==> src/rtl/sn7400_test_seq.sv <==
// Sequenced functional tester for a quad 2-input NAND (sn7400): walks each gate
// through all four input vectors, lets outputs settle, and tallies mismatches.
module sn7400_test_seq #(
   parameter int SETTLE_CYC = 2
) (
   input  logic       clk,
   input  logic       rst,
   input  logic       start,
   output logic       p1,
   output logic       p2,
   output logic       p4,
   output logic       p5,
   output logic       p9,
   output logic       p10,
   output logic       p12,
   output logic       p13,
   input  logic       p3,
   input  logic       p6,
   input  logic       p8,
   input  logic       p11,
   output logic       busy,
   output logic       done,
   output logic       pass,
   output logic [4:0] test_count,
   output logic [4:0] error_count,
   output logic [3:0] fail_mask
);

   typedef enum logic [2:0] {IDLE, DRIVE, SETTLE, CHECK, DONE} state_t;

   state_t     state_q;
   logic       start_q;
   logic [1:0] gate_q, vec_q;
   logic [3:0] scnt_q;
   logic [3:0] a_q, b_q;
   logic       busy_q, done_q, pass_q;
   logic [4:0] tcnt_q, ecnt_q;
   logic [3:0] fmask_q;

   logic [3:0] y;
   logic       y_sel, mism, last;
   logic [1:0] gate_d, vec_d;
   logic [4:0] tcnt_d, ecnt_d;

   // Case-equality so an undriven or unknown gate output is a mismatch in simulation.
   always_comb begin
      y      = {p11, p8, p6, p3};
      y_sel  = y[gate_q];
      mism   = (y_sel !== ~(a_q[gate_q] & b_q[gate_q]));
      last   = (gate_q == 2'd3) && (vec_q == 2'd3);
      vec_d  = vec_q + 2'd1;
      gate_d = (vec_q == 2'd3) ? gate_q + 2'd1 : gate_q;
      tcnt_d = (tcnt_q < 5'd16) ? tcnt_q + 5'd1 : tcnt_q;
      ecnt_d = (mism && ecnt_q < 5'd16) ? ecnt_q + 5'd1 : ecnt_q;
   end

   // start is registered in IDLE, so a run begins one edge after start is sampled.
   always_ff @(posedge clk or posedge rst) begin
      if (rst) begin
         state_q <= IDLE;
         start_q <= 1'b0;
         gate_q  <= '0;
         vec_q   <= '0;
         scnt_q  <= '0;
         a_q     <= '0;
         b_q     <= '0;
         busy_q  <= 1'b0;
         done_q  <= 1'b0;
         pass_q  <= 1'b0;
         tcnt_q  <= '0;
         ecnt_q  <= '0;
         fmask_q <= '0;
      end else begin
         done_q <= 1'b0;
         case (state_q)
            IDLE: begin
               if (start_q) begin
                  state_q <= DRIVE;
                  start_q <= 1'b0;
                  busy_q  <= 1'b1;
                  gate_q  <= '0;
                  vec_q   <= '0;
                  a_q     <= '0;
                  b_q     <= '0;
                  pass_q  <= 1'b0;
                  tcnt_q  <= '0;
                  ecnt_q  <= '0;
                  fmask_q <= '0;
               end else begin
                  start_q <= start;
               end
            end
            DRIVE: begin
               state_q <= SETTLE;
               scnt_q  <= 4'(SETTLE_CYC - 1);
            end
            SETTLE: begin
               if (scnt_q == 4'd0) state_q <= CHECK;
               else                scnt_q  <= scnt_q - 4'd1;
            end
            CHECK: begin
               tcnt_q <= tcnt_d;
               ecnt_q <= ecnt_d;
               if (mism) fmask_q[gate_q] <= 1'b1;
               if (last) begin
                  state_q <= DONE;
                  done_q  <= 1'b1;
                  pass_q  <= (ecnt_d == 5'd0);
                  gate_q  <= '0;
                  vec_q   <= '0;
                  a_q     <= '0;
                  b_q     <= '0;
               end else begin
                  state_q <= DRIVE;
                  gate_q  <= gate_d;
                  vec_q   <= vec_d;
                  for (int i = 0; i < 4; i++) begin
                     a_q[i] <= (gate_d == 2'(i)) & vec_d[1];
                     b_q[i] <= (gate_d == 2'(i)) & vec_d[0];
                  end
               end
            end
            DONE: begin
               state_q <= IDLE;
               start_q <= 1'b0;
               busy_q  <= 1'b0;
            end
            default: state_q <= IDLE;
         endcase
      end
   end

   assign p1          = a_q[0];
   assign p2          = b_q[0];
   assign p4          = a_q[1];
   assign p5          = b_q[1];
   assign p9          = a_q[2];
   assign p10         = b_q[2];
   assign p13         = a_q[3];
   assign p12         = b_q[3];
   assign busy        = busy_q;
   assign done        = done_q;
   assign pass        = pass_q;
   assign test_count  = tcnt_q;
   assign error_count = ecnt_q;
   assign fail_mask   = fmask_q;

endmodule

==> config.mk <==
export PLATFORM = asap7
export DESIGN_NAME = sn7400_test_seq
export DESIGN_NICKNAME = d
export VERILOG_FILES = /design/src/rtl/sn7400_test_seq.sv
export SDC_FILE = /design/constraint.sdc
export NUM_CORES = 1
export LEC_CHECK = 0
export BUFFER_PORTS_ARGS = -buffer_cell BUFx3_ASAP7_75t_R
export CAP_MARGIN = 20
export CORE_MARGIN = 1.5
export CORE_UTILIZATION = 35
export CORNER = BC
export DETAILED_ROUTE_END_ITERATION = 8
export PLACE_DENSITY = 0.67
export SETUP_SLACK_MARGIN = 15.0
export SYNTH_ARGS = -nofsm -noshare
export SYNTH_HDL_FRONTEND = slang
export SYNTH_SLANG_ARGS = --single-unit
export TNS_END_PERCENT = 30
==> constraint.sdc <==
# times in ps, capacitances in fF
create_clock -name clk -period 510 [get_ports clk]
set_clock_uncertainty 20 [all_clocks]
set_input_delay 25.5 -clock clk [delete_from_list [all_inputs] [get_ports clk]]
set_output_delay 25.5 -clock clk [all_outputs]
set_load 3 [all_outputs]
# Word-level counts from Yosys, hierarchy flattened
# Index checks and enable logic that the tools add are counted.
# classes
addsub	5
n_mul	0
n_div	0
magnitude_cmp	4
eq_ne	16
shifts	0
muxes	41
bitwise	11
reduce_logical	17
# ops
cell	n
one-hot mux 4 bit (2 select lines)	4
two-way mux 4 bit	5
one-hot mux 5 bit (2 select lines)	2
two-way mux 5 bit	3
inequality test 2 bit (second input constant)	6
one-hot mux 3 bit (4 select lines)	1
adder 5 x 1 -> 5 bit (second input constant)	2
less-than comparator 5 bit (second input constant)	2
two-way mux 1 bit	10
bitwise AND 1 bit	9
two-way mux 3 bit	3
AND reduction 3 bit	3
== test 2 bit (second input constant)	4
two-way mux 2 bit	4
one-hot mux 2 bit (2 select lines)	2
AND reduction 2 bit	4
binary-select mux 1 bit (select 2 bit)	3
== test 3 x 2 -> 1 bit (second input constant)	2
one-hot mux 1 bit (2 select lines)	3
nonzero test 2 bit	3
logical NOT 5 bit	1
adder 2 x 1 -> 2 bit (second input constant)	2
logical NOT 4 bit	1
OR 4 bit	1
12 further kinds	14
# totals
regBits	37
latchBits	0
ramBits	0
mem_bits_ro	0
inputBits	7
out_inout_bits	25
elab_cells	107
memories	0

# Depth between registers and ports, before layout
# Gate-level depths: netlist (run 1).
# depth
depth_word	10
ltp_mapped	7
ltp_nobuf	6

# Worst setup path before layout (run 1)
# No wires, ideal clock.
# synth_timing
path_kind	reg-to-reg
startpoint	register gate_q[0]
endpoint	register ecnt_q[4] (netlist: error_count[4])
setup_ps	15.7
arrival_ps	195.5
required_ps	474.3
setup_slack_ps	278.8
stages_incl_launch_ff	7
n_path_buf	0
synth_period_minus_slack_ps	231.2
path_cell_list	DFFASRHQNx1 INVx1 AOI211x1 OR5x1 AND2x2 OR3x2 OAI22x1
# synth_via
elab_chain_cells	8
# synth_rtl
element	line_no	source
start: declaration	33	logic [1:0] gate_q, vec_q;
start signal: assignment	115	gate_q <= gate_d;
binary-select mux 1 bit (select 2 bit)	49	mism = (y_sel !== ~(a_q[gate_q] & b_q[gate_q]));
two-way mux 1 bit (implied by the code)	49	
bitwise AND 1 bit	49	
inverter 1 bit	49	
!== test 1 bit *	49	
logical AND 1 bit *	54	ecnt_d = (mism && ecnt_q < 5'd16) ? ecnt_q + 5'd1 : ecnt_q;
two-way mux 5 bit *	54	
one-hot mux 5 bit (2 select lines) *	75	case (state_q)
end signal: assignment	103	ecnt_q <= ecnt_d;
end: declaration	37	logic [4:0] tcnt_q, ecnt_q;
# Mark *: on every way between the ends. The rest lies on a longest branch, timed or not. The select of a mux whose other input is x is not followed.
# A chain may end at the register's enable or synchronous reset.

# Final worst setup path (run 1)
# Ends and elaborated chain as after synthesis.

==> impl_metrics.toml, run 1 <==
[run_status]
outcome = "finished, final reports clean"

[timing]
drv_slew = 0
tightest_slew_ps = 127
rsz0062_at_grt = "no"
clock.fmax_mhz = 3490
relSlewSlack_pct = 60.3
fin_crit_sh_pct = 56.3
finalSetupViolations = 0
tns_ps = 0
hold_violations = 0
finalCriticalPeriod_ps = 287

[cts]
worstSkewPairLatency_ps = 38
clk_pin_slew_ps = 24
cts_tree = "done"
cts_root_buf = "BUFx2"
clockBufferDepth = 2
cts_resized = 0
cts_made_buffers = 5
cts_max_level = 2
post-cts-setup-buffers = 0
clkSinkCount = 37

[power_and_ir_drop]
p_int_uw = 288
p_per_area_nw_per_um2 = 14200
total_power_uw = 517
pwr-share-seq_pct = 36.8
clockPowerShare_pct = 11.5
p_switching_uw = 228
leakagePower_nw = 16.6
ir_worst_vdd_uv = 2980
combinationalPowerShare_pct = 51.7
p_sw_share_pct = 44.2

[route]
drt_first_pass_iters = 3
via_count = 2058
via_per_inst = 6.13
drc = 0
wirelength_microns = 565
postRouteAntennaNets = 0
dr.first_iter.drc_count = 34
wl_per_cell_microns = 1.68

[cells_and_area]
insertedDiodeCount = 0
final_area_sq_um = 36.3
drive_above_1_share_pct = 28.9
utilization_pct = 44.2
fin_cells = 336
syn2layout_area_growth_pct = 21.1
fin_nets = 277

[floorplanning]
dieArea_sq_um = 150
io_pins = 32
start_util_pct = 36.5
num_rows = 33
die_width_microns = 12.3
die_y_microns = 12.3
core_area_sq_um = 82.3

[synth]
yosysWarnings = 1
syn-cell-area_sq_um = 30.0
synth_common_cells = "INVx1, DFFASRHQNx1, AO32x1"
synth_top_area_share_pct = 46.7
synth-async-reset-ratio_pct = 100
yosys.area.top_type = "DFFASRHQNx1"
yosysSeqAreaShare_pct = 46.7
synth_cell_types = 38
netlist_instances = 203
yosys.cell_count.top_type = "INVx1"
avgSynthCellArea_sq_um = 0.148
synth_ff_type = "DFFASRHQNx1"
ys_ff_latch = 37
synth_area_leaders = "DFFASRHQNx1, AO32x1, INVx1"

[setup_path]
critPathMaxFanout = 14
worstSetupPathType = "register to register"
cp.required_ps = 516
arrival_ps = 293
critPathLaunchType = "register"
cp-end-kind = "register"

[hold_path]
hp-class = "input pin to register"

[job]
maxCapViolations = 0

[placed_design]
io_buffers = 31
gp_congestion = 0.535
dp.cells = 326
place_area_sq_um = 35.3
dp.final_hpwl_microns = 419

[global_routing]
grt.total_usage_pct = 4.64
overflow = 0
grt_max_degree = 38
grt_pass1_wl_microns = 912
grt_pass1_vias = 1883
==> cell type report <==
cell class / count / area [sq um]
Multi-Input combinational cell: 115 / 13.3
Timing Repair Buffer: 34 / 3.12
Tie cell: 37 / 1.62
Fill cell: 431 / 45.9
Inverter: 40 / 1.78
Sequential cell: 37 / 14.0
Clock buffer: 7 / 0.612
Tap cell: 66 / 1.92
==> power by group through the flow <==
stage                     clock network, mW  registers, mW  logic (mW)
after floorplan                           0          0.170       0.244
after global placement                    0          0.193       0.266
after detailed placement                  0          0.194       0.267
after CTS                            0.0605          0.191       0.268
after global routing                 0.0632          0.194       0.281
final                                0.0592          0.190       0.267
==> through the flow <==
| step | setup WS [ps] | hold WS [ps] |
|---|---|---|
| 3_5_place_dp | 226 | 17.7 |
| 5_1_grt | 213 | 2.27 |
| 6_report | 223 | 3.51 |
| 4_1_cts | 223 | 2.82 |
| 3_3_place_gp | 229 | 17.7 |
| 2_1_floorplan | 279 | 15.6 |
==> cells in the final DEF (no fill, tap or decap), types with 5 or more instances in the layout <==
cell type    netlist  routed
BUFx2              5       8
AO21x1            10      10
INVx1             38      38
DFFASRHQNx1       37      37
AOI211x1           6       6
AND3x1             5       5
NAND2x1           11      11
NOR2x1             5       5
AND2x2            14      14
BUFx3              3      31
AO32x1            16      16
TIEHIx1            1      37
==> sequential cells by signal, summed over array words and instances (netlist names) <==
register / flops
vec_q: 2
b_q: 4
pass: 1
error_count: 5
fail_mask: 4
state_q: 3
test_count: 5
scnt_q: 4
start_q: 1
done: 1
gate_q: 2
a_q: 4
busy: 1
==> per-layer routing <==
layer  track usage [%]  up-vias  wire (microns)
M7                   0        -               0
M6                   0        0               0
M5                1.15        0              19
M4                2.05       19              47
M3                9.01      111             270
M2                10.4     1135             228
M1                   -      793               -
==> worst max-delay path, stage by stage, from the launching register on <==
cell and delay (ps):
DFFASRHQNx1 87, INVx1 42, AOI211x1 22, OR5x1 42, AND2x2 22, OR3x2 28
OAI22x1 11
==> logic make-up after synthesis <==
logic type      share of synthesized area [%]
simple gates                             19.3
compound gates                           23.3
buf+inv                                  8.89
flops                                    46.7
xor+xnor                                 1.65
other cells                             0.146
==> repair_timing <==
action | CTS | global route
hold buffers | 1 | 1
setup endpoints to repair | 0 | 0
hold endpoints to repair | 1 | 17
==> final timing paths <==
path                                        from                    endpoint  cells past startpoint  slack [ps]
hold reg to reg            scnt_q[3]$_DFFE_PP0P_       scnt_q[3]$_DFFE_PP0P_                      1          17
setup reg to reg           gate_q[0]$_DFFE_PP0P_  error_count[4]$_DFFE_PP0P_                      6         223
max in group asynchronous                    rst          a_q[0]$_DFFE_PP0P_                      4         403
hold / removal                             start         start_q$_DFFE_PP0P_                      4           4
setup / recovery           gate_q[0]$_DFFE_PP0P_  error_count[4]$_DFFE_PP0P_                      6         223
min in group asynchronous                    rst              done$_DFF_PP0_                      3           5
(Power assumes the default switching activity.)
==> run 2, diff against run 1 <==
--- a/config.mk
+++ b/config.mk
@@ -5,6 +5,7 @@
 export SDC_FILE = /design/constraint.sdc
 export NUM_CORES = 1
 export LEC_CHECK = 0
+export ABC_AREA = 1
 export BUFFER_PORTS_ARGS = -buffer_cell BUFx3_ASAP7_75t_R
 export CAP_MARGIN = 20
 export CORE_MARGIN = 1.5
==> constraint.sdc (replaced) <==
# times in ps, capacitances in fF
create_clock -name clk -period 300 [get_ports clk]
set_clock_uncertainty 20 [all_clocks]
set_input_delay 15 -clock clk [delete_from_list [all_inputs] [get_ports clk]]
set_output_delay 15 -clock clk [all_outputs]
set_load 3 [all_outputs]
==> impl_metrics.toml, run 2 <==
[synth]
syn-cell-area_sq_um = 30.2
synth_cell_types = 25
avgSynthCellArea_sq_um = 0.136
synth-async-reset-ratio_pct = 100
synth_area_leaders = "DFFASRHQNx1, INVx1, NOR2x1"
yosys.area.top_type = "DFFASRHQNx1"
synth_top_area_share_pct = 46.4
synth_ff_type = "DFFASRHQNx1"
netlist_instances = 223
yosysSeqAreaShare_pct = 46.4
synth_common_cells = "INVx1, DFFASRHQNx1, NOR2x1"
yosys.cell_count.top_type = "INVx1"
yosysWarnings = 1
ys_ff_latch = 37

[setup_path]
arrival_ps = 255
r2r_slack_ps = 50
max_stage_delay_ps = 53
critPathMaxFanout = 10
path_cells = "INVx1 -> AND3x1 -> NOR2x1 -> INVx2 -> OA21x2 -> NAND2x1 -> AOI21x1"
cp-end-kind = "register"
rr_endpoint = "fail_mask[3]$_DFFE_PP0P_"
critPathLaunchType = "register"
r2r_cells = 7
cp.required_ps = 305
crit_start = "state_q[0]$_DFFE_PP0P_"
critPathSlowestCell = "DFFASRHQNx1"
r2r-start = "state_q[0]$_DFFE_PP0P_"
worstSetupPathType = "register to register"

[global_routing]
overflow = 0
grt.total_usage_pct = 4.73
grt_pass1_vias = 2015
grt_max_degree = 38
grt_pass1_wl_microns = 942

[cts]
cts_made_buffers = 5
worstSkewPairLatency_ps = 39
cts_max_level = 2
cts_root_buf = "BUFx2"
clkSinkCount = 37
clk_pin_slew_ps = 26
clockBufferDepth = 2
cts_resized = 0
cts_tree = "done"

[route]
postRouteAntennaNets = 0
drc = 0
dr.first_iter.drc_count = 69
drt_first_pass_iters = 3
via_per_inst = 5.71
via_count = 2097
wirelength_microns = 564
wl_per_cell_microns = 1.54

[cells_and_area]
final_common_cell = "INVx1"
insertedDiodeCount = 0
fin_nets = 309
drive_above_1_share_pct = 24.9
fin_cells = 367
utilization_pct = 45.1
final_cell_mix = "INVx1, DFFASRHQNx1, TIEHIx1"
syn2layout_area_growth_pct = 22.8
nFillCells = 460

[job]
maxCapViolations = 0

[run_status]
outcome = "finished, final reports clean"

[power_and_ir_drop]
leakagePower_nw = 17.8
ir_worst_vdd_uv = 5220
total_power_uw = 912
p_per_area_nw_per_um2 = 24600

[timing]
drv_slew = 0
clock.fmax_mhz = 4010
finalCriticalPeriod_ps = 250
rsz0062_at_grt = "no"
tns_ps = 0
fin_crit_sh_pct = 83.2
hold_ws_ps = 4.38
finalSetupViolations = 0
relSlewSlack_pct = 73.8
hold_violations = 0
tightest_slew_ps = 84.0

[placed_design]
gp_congestion = 0.526
dp.final_hpwl_microns = 435
io_buffers = 31
dp.cells = 355

[floorplanning]
num_rows = 33
die_y_microns = 12.3
core_area_sq_um = 82.3
dieArea_sq_um = 151
io_pins = 32
die_width_microns = 12.3
start_util_pct = 36.7

[hold_path]
hp-class = "input pin to async pin"
-- run 2: cell type report --
class / count / area [sq um] / area share (%)
inverters: 50 / 2.26 / 6.09
flip-flops and latches: 37 / 14.0 / 37.8
tie cells: 37 / 1.62 / 4.36
clock buffers: 6 / 0.598 / 1.61
multi-input cells: 129 / 13.1 / 35.3
repair buffers: 42 / 3.59 / 9.66
well taps: 66 / 1.92 / 5.18
-- run 2: routing by layer --
metal  global-route usage [%]  routed length, microns
M2                       11.2                     242
M3                       8.91                     264
M4                       1.88                      45
M5                       1.09                      11
M6                          0                       0
M7                          0                       0
-- run 2: worst max-delay path, delay by kind of cell, from the launching register on --
kind                   cells  cell delay, ps
and+or+nand+nor            3              87
DFF                        1              53
buffers and inverters      2              37
AOI/OAI and AO/OA          2              36
-- run 2: what timing repair did --
action | in CTS | in global routing
hold buffers | 6 | 0
hold endpoints to repair | 38 | 0
setup buffers | 0 | 0
-- run 2: cells by family (layout without fill, tap and decap cells) --
| logic type | Yosys count | after routing | synth area share [%] |
|---|---|---|---|
| AO/OA/AOI/OAI | 57 | 57 | 20.8 |
| XOR/XNOR | 5 | 5 | 2.65 |
| buffers and inverters | 56 | 98 | 10.1 |
| flip-flops | 37 | 37 | 46.4 |
| other | 1 | 37 | 0.145 |
| AND/OR/NAND/NOR | 67 | 67 | 19.9 |
-- run 2: power by group --
part,internal [mW],switching [mW],total (mW)
Sequential,0.235,0.0514,0.287
Combinational,0.228,0.292,0.520
Clock,0.0451,0.0599,0.105
Total,0.509,0.404,0.912
-- run 2: how the worst max path moves through the flow --
stage	endpoint	slack (ps)	cells past startpoint
global placement	fail_mask[3]$_DFFE_PP0P_	60	7
global route	pass$_DFFE_PP0P_	41	10
finish	fail_mask[3]$_DFFE_PP0P_	50	7
floorplan	pass$_DFFE_PP0P_	78	10
detailed placement	pass$_DFFE_PP0P_	55	10
CTS	fail_mask[3]$_DFFE_PP0P_	53	7
-- run 2: metrics by stage --
step           worst slack, ps  cell area [sq um]
4_1_cts                   52.9               37.1
6_report                  50.4               37.1
3_5_place_dp              55.2               36.1
3_3_place_gp              59.6               36.1
5_1_grt                   41.2               37.1
2_1_floorplan             78.0               31.8
==> run 3, diff against run 2 <==
--- a/config.mk
+++ b/config.mk
@@ -5,7 +5,7 @@
 export SDC_FILE = /design/constraint.sdc
 export NUM_CORES = 1
 export LEC_CHECK = 0
-export ABC_AREA = 1
+export ABC_AREA = 0
 export BUFFER_PORTS_ARGS = -buffer_cell BUFx3_ASAP7_75t_R
 export CAP_MARGIN = 20
 export CORE_MARGIN = 1.5
==> constraint.sdc (replaced) <==
# times in ps, capacitances in fF
create_clock -name clk -period 230 [get_ports clk]
set_clock_uncertainty 20 [all_clocks]
set_input_delay 11.5 -clock clk [delete_from_list [all_inputs] [get_ports clk]]
set_output_delay 11.5 -clock clk [all_outputs]
set_load 3 [all_outputs]
==> impl_metrics.toml, run 3 (synthesis results as in run 1) <==
[timing]
rsz0062_at_grt = "yes"
hold_violations = 0
finalCriticalPeriod_ps = 229
fin_crit_sh_pct = 99.5
tns_ps = 0
relSlewSlack_pct = 74.3
drv_slew = 0
hold_ws_ps = 0.766
clock.fmax_mhz = 4370
finalSetupViolations = 0
tightest_slew_ps = 82.2

[global_routing]
grt_pass1_wl_microns = 946
overflow = 0
grt_pass1_vias = 2101
grt.total_usage_pct = 4.79
grt_max_degree = 38

[power_and_ir_drop]
total_power_mw = 1.23
p_int_uw = 702
clockPowerShare_pct = 10.5
p_sw_share_pct = 42.9
ir_worst_vdd_uv = 6800
leakagePower_nw = 18.7
p_switching_uw = 528
pwr-share-seq_pct = 31.0
p_per_area_nw_per_um2 = 32200
combinationalPowerShare_pct = 58.5

[setup_path]
cpMostUsedCell = "AO221x2"
path_buf_inv = 3
cp.required_ps = 235
path_cells = "BUFx6f -> INVx5 -> BUFx3 -> AO211x2 -> AO221x2 -> AO21x2 -> OR2x2 -> AO221x2"
critPathSlowestCell = "DFFASRHQNx1"
worstSetupPathType = "register to register"
critPathMaxFanout = 5
critPathTopFamily = "compound AO/OA/AOI/OAI gates"
max_stage_delay_ps = 52
critPathLaunchType = "register"
arrival_ps = 234
cp-end-kind = "register"

[run_status]
outcome = "finished, final reports clean"

[cells_and_area]
fin_nets = 296
drive_above_1_share_pct = 34.3
nFillCells = 437
final_cell_mix = "BUFx3, INVx1, DFFASRHQNx1, TIEHIx1, AO32x1"
insertedDiodeCount = 0
final_common_cell = "BUFx3"
utilization_pct = 46.5
syn2layout_area_growth_pct = 27.4

[floorplanning]
io_pins = 32
die_y_microns = 12.3
num_rows = 33
core_area_sq_um = 82.3
dieArea_sq_um = 150
die_width_microns = 12.3
start_util_pct = 36.5

[cts]
clkSinkCount = 37
clockBufferDepth = 2
cts_max_level = 2
clk_pin_slew_ps = 24
worstSkewPairLatency_ps = 38
cts_root_buf = "BUFx2"
cts_tree = "done"
cts_made_buffers = 5

[placed_design]
dp.final_hpwl_microns = 439
gp_congestion = 0.530
io_buffers = 31

[route]
postRouteAntennaNets = 0
dr.first_iter.drc_count = 70
wirelength_microns = 581
wl_per_cell_microns = 1.64
drt_first_pass_iters = 3
via_count = 2173
via_per_inst = 6.12
drc = 0

[hold_path]
hp-class = "input pin to async pin"

[job]
maxCapViolations = 0
==> run 3: changes by cell type in the layout (fill, tap and decap cells not counted), sizes merged, moves of 5 or more <==
cell / before / now
NOR2: 23 / 5
BUF: 48 / 60
INV: 50 / 40
AOI21: 12 / 3
AO32: 9 / 16
NAND2: 18 / 11
AND3: 11 / 5
AOI211: 0 / 6
OAI21: 10 / 4
AND2: 11 / 16
OR3: 1 / 6
==> run 3: layer usage <==
metal / wire length [microns] / share of wire, % / global-route usage (%)
M4: 48 / 8.3 / 1.91
M7: 0 / 0 / 0
M3: 281 / 48 / 9.65
M2: 231 / 40 / 10.5
M5: 20 / 3.4 / 1.20
M6: 0 / 0 / 0
==> run 3: repair_timing <==
action,in CTS,in global routing
cloned,1,0
resized for setup,5,1
endpoints found under the setup margin,5,7
hold endpoints to repair,38,0
setup buffers,4,0
hold buffers,4,0
pin swaps,6,7
==> run 3: layout make-up <==
type	count	area [sq um]	share of cell area, %
flip-flops and latches	37	14.0	36.7
tie cells	37	1.62	4.23
inverters	40	1.84	4.81
clock buffers	7	0.612	1.60
multi-input cells	115	13.5	35.4
well taps	66	1.92	5.03
repair buffers	53	4.69	12.3
==> run 3: worst reg2reg max path, stage by stage (launching register included) <==
cell	delay, ps
DFFASRHQNx1	52
BUFx6f	22
INVx5	8
BUFx3	14
AO211x2	21
AO221x2	25
AO21x2	21
OR2x2	15
AO221x2	20
==> run 3: per-stage QoR <==
stage	cells	worst slack (ps)	cell area (sq um)
final	355	1.15	38.2
after detailed placement	339	0.411	36.6
after global placement	339	2.70	36.6
after floorplan	239	1.97	31.7
after global routing	355	-5.86	38.2
after CTS	355	1.04	38.2
==> run 3: path summary, 6_finish.rpt <==
path                                  startpoint                          to  slack (ps)  cells after the start
setup / recovery           gate_q[0]$_DFFE_PP0P_  error_count[2]$_DFFE_PP0P_           1                      8
hold / removal                               rst            busy$_DFFE_PP0P_         0.8                      5
setup reg to reg           gate_q[0]$_DFFE_PP0P_  error_count[2]$_DFFE_PP0P_           1                      8
hold reg to reg            scnt_q[3]$_DFFE_PP0P_       scnt_q[3]$_DFFE_PP0P_          18                      1
max in group asynchronous                    rst          b_q[1]$_DFFE_PP0P_         167                      5
min in group clk                           start         start_q$_DFFE_PP0P_           1                      5
==> run 3: power by group through the flow <==
stage | clock (mW) | sequential [mW] | combinational [mW]
2_1_floorplan | 0 | 0.378 | 0.545
3_3_place_gp | 0 | 0.386 | 0.681
3_5_place_dp | 0 | 0.387 | 0.688
4_1_cts | 0.132 | 0.381 | 0.722
5_1_grt | 0.138 | 0.388 | 0.753
6_report | 0.129 | 0.381 | 0.720
